## src/rtl/branch_predictor_if.sv

```systemverilog
// rtl/branch_predictor_if.sv - fetch-side prediction and MEM-side training signals
interface branch_predictor_if #(
  parameter int IDX_BITS = 5
);
  logic [31:0]         if_pc;
  logic                pred_hit;
  logic                pred_taken;
  logic [31:0]         pred_target;
  logic [31:0]         pred_next_pc;
  logic [IDX_BITS-1:0] pred_idx;
  logic                upd_valid;
  logic [31:0]         upd_pc;
  logic                upd_taken;
  logic [31:0]         upd_target;
  logic [IDX_BITS-1:0] upd_idx;

  modport master (
    output if_pc, upd_valid, upd_pc, upd_taken, upd_target, upd_idx,
    input  pred_hit, pred_taken, pred_target, pred_next_pc, pred_idx
  );

  modport slave (
    input  if_pc, upd_valid, upd_pc, upd_taken, upd_target, upd_idx,
    output pred_hit, pred_taken, pred_target, pred_next_pc, pred_idx
  );
endinterface

```

## src/rtl/branch_predictor.sv

```systemverilog
// rtl/branch_predictor.sv - direct-mapped tagged BTB plus gshare PHT next-PC predictor
module branch_predictor #(
  parameter int IDX_BITS  = 5,
  parameter int HIST_BITS = 5
) (
  input  logic               clk,
  input  logic               reset_n,
  branch_predictor_if.slave  bp
);
  localparam int ENTRIES  = 1 << IDX_BITS;
  localparam int TAG_BITS = 30 - IDX_BITS;

  typedef logic [TAG_BITS-1:0] tag_t;

  logic [ENTRIES-1:0]   valid_q, valid_d;
  tag_t                 tag_q    [ENTRIES];
  tag_t                 tag_d    [ENTRIES];
  logic [31:0]          target_q [ENTRIES];
  logic [31:0]          target_d [ENTRIES];
  logic [1:0]           pht_q    [ENTRIES];
  logic [1:0]           pht_d    [ENTRIES];
  logic [HIST_BITS-1:0] ghr_q, ghr_d;

  logic [IDX_BITS-1:0]  if_bi, upd_bi;
  tag_t                 if_tag, upd_tag;
  logic [HIST_BITS:0]   ghr_shift;

  assign if_bi   = bp.if_pc[IDX_BITS+1:2];
  assign if_tag  = bp.if_pc[31:IDX_BITS+2];
  assign upd_bi  = bp.upd_pc[IDX_BITS+1:2];
  assign upd_tag = bp.upd_pc[31:IDX_BITS+2];

  // Prediction reads stored state only; an update in flight is seen next cycle.
  assign bp.pred_idx     = if_bi ^ IDX_BITS'(ghr_q);
  assign bp.pred_hit     = valid_q[if_bi] && (tag_q[if_bi] == if_tag);
  assign bp.pred_taken   = bp.pred_hit && pht_q[bp.pred_idx][1];
  assign bp.pred_target  = bp.pred_hit ? target_q[if_bi] : 32'd0;
  assign bp.pred_next_pc = bp.pred_taken ? bp.pred_target : bp.if_pc + 32'd4;

  assign ghr_shift = {ghr_q, bp.upd_taken};

  always_comb begin
    valid_d  = valid_q;
    tag_d    = tag_q;
    target_d = target_q;
    pht_d    = pht_q;
    ghr_d    = ghr_q;
    if (bp.upd_valid) begin
      // upd_idx is the index used at fetch; history has moved on since then.
      if (bp.upd_taken) begin
        if (pht_q[bp.upd_idx] != 2'd3) begin
          pht_d[bp.upd_idx] = pht_q[bp.upd_idx] + 2'd1;
        end
        valid_d[upd_bi]  = 1'b1;
        tag_d[upd_bi]    = upd_tag;
        target_d[upd_bi] = bp.upd_target;
      end else if (pht_q[bp.upd_idx] != 2'd0) begin
        pht_d[bp.upd_idx] = pht_q[bp.upd_idx] - 2'd1;
      end
      ghr_d = ghr_shift[HIST_BITS-1:0];
    end
  end

  always_ff @(posedge clk) begin
    if (!reset_n) begin
      valid_q <= '0;
      ghr_q   <= '0;
      for (int i = 0; i < ENTRIES; i++) begin
        tag_q[i]    <= '0;
        target_q[i] <= '0;
        pht_q[i]    <= 2'b01;
      end
    end else begin
      valid_q  <= valid_d;
      tag_q    <= tag_d;
      target_q <= target_d;
      pht_q    <= pht_d;
      ghr_q    <= ghr_d;
    end
  end
endmodule

```

## src/flat_wrapper.sv

```systemverilog
// flat-port wrapper written by rule: the top's interface ports become plain ports
module branch_predictor_flat 
#(
  parameter int IDX_BITS  = 5,
  parameter int HIST_BITS = 5
)
  (clk, reset_n, bp_if_pc, bp_upd_valid, bp_upd_pc, bp_upd_taken, bp_upd_target, bp_upd_idx, bp_pred_hit, bp_pred_taken, bp_pred_target, bp_pred_next_pc, bp_pred_idx);
  branch_predictor_if #(.IDX_BITS(IDX_BITS)) bp_i ();
  input  logic clk;
  input  logic reset_n;
  input wire logic [$bits(bp_i.if_pc)-1:0] bp_if_pc;
  input wire logic [$bits(bp_i.upd_valid)-1:0] bp_upd_valid;
  input wire logic [$bits(bp_i.upd_pc)-1:0] bp_upd_pc;
  input wire logic [$bits(bp_i.upd_taken)-1:0] bp_upd_taken;
  input wire logic [$bits(bp_i.upd_target)-1:0] bp_upd_target;
  input wire logic [$bits(bp_i.upd_idx)-1:0] bp_upd_idx;
  output wire logic [$bits(bp_i.pred_hit)-1:0] bp_pred_hit;
  output wire logic [$bits(bp_i.pred_taken)-1:0] bp_pred_taken;
  output wire logic [$bits(bp_i.pred_target)-1:0] bp_pred_target;
  output wire logic [$bits(bp_i.pred_next_pc)-1:0] bp_pred_next_pc;
  output wire logic [$bits(bp_i.pred_idx)-1:0] bp_pred_idx;
  assign bp_i.if_pc = bp_if_pc;
  assign bp_i.upd_valid = bp_upd_valid;
  assign bp_i.upd_pc = bp_upd_pc;
  assign bp_i.upd_taken = bp_upd_taken;
  assign bp_i.upd_target = bp_upd_target;
  assign bp_i.upd_idx = bp_upd_idx;
  assign bp_pred_hit = bp_i.pred_hit;
  assign bp_pred_taken = bp_i.pred_taken;
  assign bp_pred_target = bp_i.pred_target;
  assign bp_pred_next_pc = bp_i.pred_next_pc;
  assign bp_pred_idx = bp_i.pred_idx;
  branch_predictor #(.IDX_BITS(IDX_BITS), .HIST_BITS(HIST_BITS)) u_core (.clk(clk), .reset_n(reset_n), .bp(bp_i));
endmodule
```

## config.mk

```make
export PLATFORM = asap7
export DESIGN_NAME = branch_predictor_flat
export DESIGN_NICKNAME = d
export VERILOG_FILES = /design/src/rtl/branch_predictor_if.sv /design/src/rtl/branch_predictor.sv /design/src/flat_wrapper.sv
export SDC_FILE = /design/constraint.sdc
export NUM_CORES = 2
export LEC_CHECK = 0
export CAP_MARGIN = 20
export CORE_MARGIN = 0.75
export CORE_UTILIZATION = 40
export CORNER = TC
export CTS_CLUSTER_SIZE = 10
export DETAILED_ROUTE_END_ITERATION = 16
export DONT_BUFFER_PORTS = 1
export GPL_TIMING_DRIVEN = 0
export PLACE_DENSITY = 0.69
export SKIP_CTS_REPAIR_TIMING = 1
export SYNTH_ARGS = -nofsm -noshare
export SYNTH_HDL_FRONTEND = slang
export SYNTH_SLANG_ARGS = --single-unit
```

## constraint.sdc

```tcl
# times in ps, capacitances in fF
create_clock -name clk -period 440 [get_ports clk]
set_clock_uncertainty 10 [all_clocks]
set_input_delay 0 -clock clk [delete_from_list [all_inputs] [get_ports clk]]
set_output_delay 0 -clock clk [all_outputs]
set_load 5 [all_outputs]
```

---- Word level (Yosys, flattened, before mapping) ----
Cells that the tools add are included.
cells by class
  magnitude comparators ................... 9
  equal/unequal tests ..................... 3
  bitwise operators ....................... 6
  multiplexer cells ....................... 31
  add/subtract/negate cells ............... 3
  reductions and logical operators ........ 9
operators by type and width
  kind                                                                                 number
  1024-bit bitwise mux                                                                 1
  800-bit bitwise mux                                                                  1
  64-bit 2-to-1 mux                                                                    3
  32-bit binary-select mux with 5-bit select                                           1
  32-bit demux with 5-bit select                                                       1
  32-bit 2-to-1 mux                                                                    5
  64-bit bitwise mux                                                                   2
  25-bit binary-select mux with 5-bit select                                           1
  25-bit demux with 5-bit select                                                       1
  25-bit 2-to-1 mux                                                                    3
  32-bit by 3-bit adder with 32-bit output, second input constant                      1
  32-bit bitwise OR                                                                    1
  25-bit == test                                                                       1
  6-bit greater-or-equal comparator, second input constant                             4
  5-bit NOT with 6-bit output                                                          4
  2-bit binary-select mux with 5-bit select                                            2
  5-bit by 6-bit < comparator with 1-bit output, second input constant                 2
  6-bit by 1-bit < comparator with 1-bit output, second input constant                 2
  2-bit demux with 5-bit select                                                        1
  2-bit 2-to-1 mux                                                                     5
  1-bit binary-select mux with 5-bit select                                            1
  1-bit demux with 5-bit select                                                        1
  5-bit by 1-bit greater-or-equal comparator with 1-bit output, second input constant  1
  1-bit logical AND                                                                    5
  9 further kinds                                                                      11
word-level totals
  logic and storage cells ................. 159
  flip-flop bits (word level) ............. 1925
  input port bits ......................... 105
  output and inout port bits .............. 71

---- Longest topological paths before layout ----
  depth in word-level cells ............... 8
  mapped depth ............................ 16
  mapped depth without buffers ............ 10

---- Least setup slack after synthesis ----
No wires, ideal clock.
  path kind ............................... register to output
  from .................................... reg u_core.tag_q[425] (netlist name)
  to ...................................... out bp_pred_next_pc[10]
  required time ........................... 430.0 ps
  stages on the path, launching flop included .. 13
  path slack .............................. -4.2 ps
  arrival time ............................ 434.2 ps
  cells stage by stage .................... DFFHQNx1 -> OR2x2 -> OA211x2 -> AO21x1 -> OA33x2 -> OA211x2 -> XOR2x2 -> AND5x1 -> AND5x1 -> BUFx3 -> BUFx3 -> AO21x1 -> OA21x2
on the way
  longest elaborated chain between the ends .. 7
RTL lines
  what                                                           line                                            source
  start, declared                                                branch_predictor.sv:16                          tag_t tag_q [ENTRIES];
  start signal, assigned                                         branch_predictor.sv:75                          tag_q <= tag_d;
  25-bit binary-select mux with 5-bit select *                   branch_predictor.sv:35                          assign bp.pred_hit = valid_q[if_bi] && (tag_q[if_bi] == if_tag);
  25-bit 2-to-1 mux (implied by the code) * (2 in a row)         branch_predictor.sv:35
  25-bit == test *                                               branch_predictor.sv:35
  1-bit logical AND *                                            branch_predictor.sv:35
  32-bit 2-to-1 mux / 1-bit logical AND (equally long branches)  branch_predictor.sv:37, branch_predictor.sv:36
  32-bit 2-to-1 mux *                                            branch_predictor.sv:38                          assign bp.pred_next_pc = bp.pred_taken ? bp.pred_target : bp.if_pc + 32'd4;
  end, declared                                                  flat_wrapper.sv:20                              output wire logic [$bits(bp_i.pred_next_pc)-1:0] bp_pred_next_pc;
Every way passes the cells marked *; elsewhere a longest branch is shown, timed or not. The select of a mux whose other input is x is not followed.

---- Worst setup path after layout ----
  from .................................... in bp_if_pc[4]
  to ...................................... out bp_pred_target[15]
on the way
  longest elaborated chain between the ends .. 7
RTL lines
  what                                                  line                                            source
  start, declared                                       flat_wrapper.sv:11                              input wire logic [$bits(bp_i.if_pc)-1:0] bp_if_pc;
  5-bit NOT with 6-bit output (implied by the code)     branch_predictor.sv:35, branch_predictor.sv:37
  25-bit binary-select mux with 5-bit select            branch_predictor.sv:35
  25-bit 2-to-1 mux (implied by the code) (2 in a row)  branch_predictor.sv:35
  25-bit == test                                        branch_predictor.sv:35
  1-bit logical AND                                     branch_predictor.sv:35
  32-bit 2-to-1 mux *                                   branch_predictor.sv:37                          assign bp.pred_target = bp.pred_hit ? target_q[if_bi] : 32'd0;
  end, declared                                         flat_wrapper.sv:19                              output wire logic [$bits(bp_i.pred_target)-1:0] bp_pred_target;
Marked as above.

==> impl_results.md <==
* Global placer's final weighted congestion at 0.762
* Fin. Hold Viols at 0
* Final HPWL from detailed placement at 44600 um
* Area grow syn2layout at 12.0%
* Crit start category: input pin
* Clk buf depth at 4
* Initial Util at 40.2%
* Global router's overall resource usage at 18.2%
* FMAX at 1570 MHz
* Int Pwr at 10800 uW
* Largest net degree at the start of global routing at 15
* Routed via count at 126000
* Synth Net Count at 10900
* Ys Warns at 1
* CP arrival at 626 ps
* Die ar. at 3670 um2
* Clk sinks at 1925
* Worst-margin pin slew at 185 ps
* VDD IR max at 0.00505 V
* I/O pin count at 176
* Vias/cell at 10.3
* Comb power frac at 11.2%
* Unrepaired setup endpoints after global routing: true
* Critical path class: input pin to output port
* Fill cells at 16200
* Period minus WS final at 636 ps
* Finished Cell Area at 1570 um2
* Total congestion overflow at 0
* Worst-path clk slew at 12 ps
* Vias in the first global route at 98600
* Initial DRC count at 4157
* R2R depth at 14
* Die Span Y at 60.6 um
* DRC viols at 0
* Synthesized area per cell at 0.129 um2
* P_leak at 1.55 uW
* Dpl cell area at 1420 um2
* Power density over cell area at 8950 nW/um2
* Sw Share at 23.1%
* Cell total after placement at 11500
* Clock latency on the worst-skew pair at 139 ps
* Critical path peak fanout at 10
* Most frequent cells in the layout: OA211x2 (2453), NAND2x1 (2037), DFFHQNx1 (1925), BUFx2 (1672), AO21x1 (925)
* Hold Path Class: input pin to flop
* CP required at 430 ps
* Max Cap Viol at 0
* Tcrit/Tclk final at 145%
* N_diodes at 0
* Seq pwr share at 38.0%
* Min-Delay Path Depth at 7
* Post-Route WL at 60400 um
* Total power at 14000 uW
* Element type at the critical path end: output port
* Final setup fails at 130
* Layout Cells excl Fill at 12300
* Layout cell share with drive strength beyond 1 at 46.2%
* Fin. max-slew vios at 0
* Commonest non-fill, non-tap cell in the layout: OA211x2
* Synth cell types at 40
* Sequential share of the synthesized area at 40.2%
* Routed Antenna Nets at 0
* Slowest-stage cell, CP: BUFx2
* Nets at 11700
* Rel. slew slack at 42.3%
* Syn Std Cell Area at 1400 um2
* H-tree level count at 4
* First-pass GRT wire length at 76300 um
* TritonCTS clock tree: done
* Chip Width at 60.6 um
* Site row count at 218
* Core ar. at 3480 um2
* Drt first pass iters at 5
* Worst path cell trace: BUFx3, AND2x2, BUFx2, BUFx2, AOI221x1, NAND3x1, AND4x1, AND5x1, AND3x1, AND4x2, BUFx6f, BUFx6f, BUFx12f, AND3x4
* Status: finished with violations
* CTS Buf Count at 218
* #FFs+latches synth at 1925
* Switching power at 3230 uW
* Failing checks: negative setup slack
* Post-Synthesis Cells at 10800
* IO Port Bufs at 0
* Fin worst setup slack at -196 ps
* Crit-path max cell delay at 68 ps
* Root Driver: BUFx16f
* Clk pwr share at 50.8%
* Drt wl/cell at 4.92 um
[stage by stage]
step | setup WS, ps | utilization [%] | hold WS [ps] | setup TNS (ps)
floorplan | -2.44 | - | 9.40 | -46.9
global placement | -238 | 40.8 | 11.0 | -15889
detailed placement | -235 | 40.8 | 11.2 | -16135
CTS | -237 | 43.5 | -146 | -16037
global route | -181 | 45.0 | -0.0958 | -13000
finish | -196 | 45.0 | 2.55 | -13361
[worst paths after layout]
| kind | to | start | slack [ps] |
|---|---|---|---|
| max | bp_pred_target[15] | bp_if_pc[4] | -196 |
| min reg2reg | u_core.valid_q[10]$_SDFFE_PN0P_ | u_core.valid_q[10]$_SDFFE_PN0P_ | 45 |
| max reg2reg | u_core.pht_q[50]$_SDFFE_PN1P_ | u_core.pht_q[29]$_SDFFE_PN0P_ | -45 |
| min | u_core.target_q[1009]$_SDFFE_PN0P_ | bp_upd_target[17] | 3 |
[synth_stat cells]
master / number / area [um2]
AO222x2: 2 / 0.350
BUFx2: 1233 / 89.9
AO22x1: 14 / 1.84
INVx1: 560 / 24.5
OR4x1: 14 / 1.43
INVx2: 1 / 0.0583
BUFx12f: 1 / 0.262
NAND2x1: 2038 / 178
BUFx6f: 1 / 0.146
OR5x1: 1 / 0.117
BUFx4f: 3 / 0.350
OAI21x1: 262 / 30.6
OR3x1: 222 / 19.4
OA21x2: 238 / 24.3
NAND3x1: 8 / 1.28
AND5x1: 11 / 1.28
BUFx3: 37 / 3.24
AOI211x1: 14 / 2.45
NOR2x1: 27 / 2.36
AOI22x1: 14 / 2.04
AND4x2: 1 / 0.117
AO21x1: 930 / 81.4
NOR3x1: 8 / 1.28
AOI221x1: 27 / 5.51
AO32x1: 2 / 0.233
AND3x1: 152 / 13.3
OR2x2: 25 / 2.19
XOR2x2: 20 / 3.21
OA211x2: 2453 / 286
OAI22x1: 1 / 0.146
XNOR2x2: 23 / 3.69
XNOR2x1: 1 / 0.175
DFFHQNx1: 1925 / 561
AND4x1: 18 / 1.84
AND5x2: 5 / 1.46
AO33x2: 10 / 1.46
AO221x1: 13 / 1.90
AOI21x1: 37 / 4.32
AND2x2: 464 / 40.6
OA33x2: 25 / 3.65
[registers in the layout, summed over array words and instances, names as in the netlist]
name	count
u_core.ghr_q	5
u_core.valid_q	32
u_core.pht_q	64
u_core.target_q	1024
u_core.tag_q	800
[power by group through the flow]
stage | combinational (uW) | clock (uW) | sequential (uW)
detailed placement | 1380 | 0 | 5460
global route | 1560 | 7220 | 5320
global placement | 1370 | 0 | 5460
floorplan | 990 | 0 | 5450
CTS | 1390 | 7030 | 5320
finish | 1570 | 7120 | 5320
[final cells by class]
cell class / count / area (um2) / area share, %
sequential: 1925 / 561 / 35.9
timing repair buffer: 562 / 44.4 / 2.84
multi-input combinational: 7081 / 723 / 46.2
clock inverter: 3 / 0.437 / 0.0279
inverter: 561 / 24.6 / 1.57
tap: 656 / 19.1 / 1.22
clock buffer: 222 / 95.1 / 6.08
buffer: 1272 / 97.0 / 6.19
[metal layers]
| metal | vias to the layer above | GRT usage [%] | wire length (um) |
|---|---|---|---|
| M2 | 67700 | 37.1 | 16700 |
| M6 | 6 | 0.133 | 247 |
| M1 | 39500 | - | - |
| M5 | 232 | 8.13 | 4370 |
| M4 | 2507 | 11.3 | 12600 |
| M3 | 16100 | 33.7 | 26400 |
| M7 | - | 0 | 7 |
[cell families after synthesis]
family / count (synthesis) / synth area share [%]
xor+xnor: 44 / 0.506
simple gates: 2994 / 19.0
buf+inv: 1836 / 8.47
flops: 1925 / 40.2
compound gates: 4042 / 31.9
[worst max-delay path, delay by kind of cell]
kind                   cells  cell delay (ps)
AOI/OAI and AO/OA          1               59
buffers and inverters      6              237
and+or+nand+nor            7              284
Power figures use the tool's default switching activity.
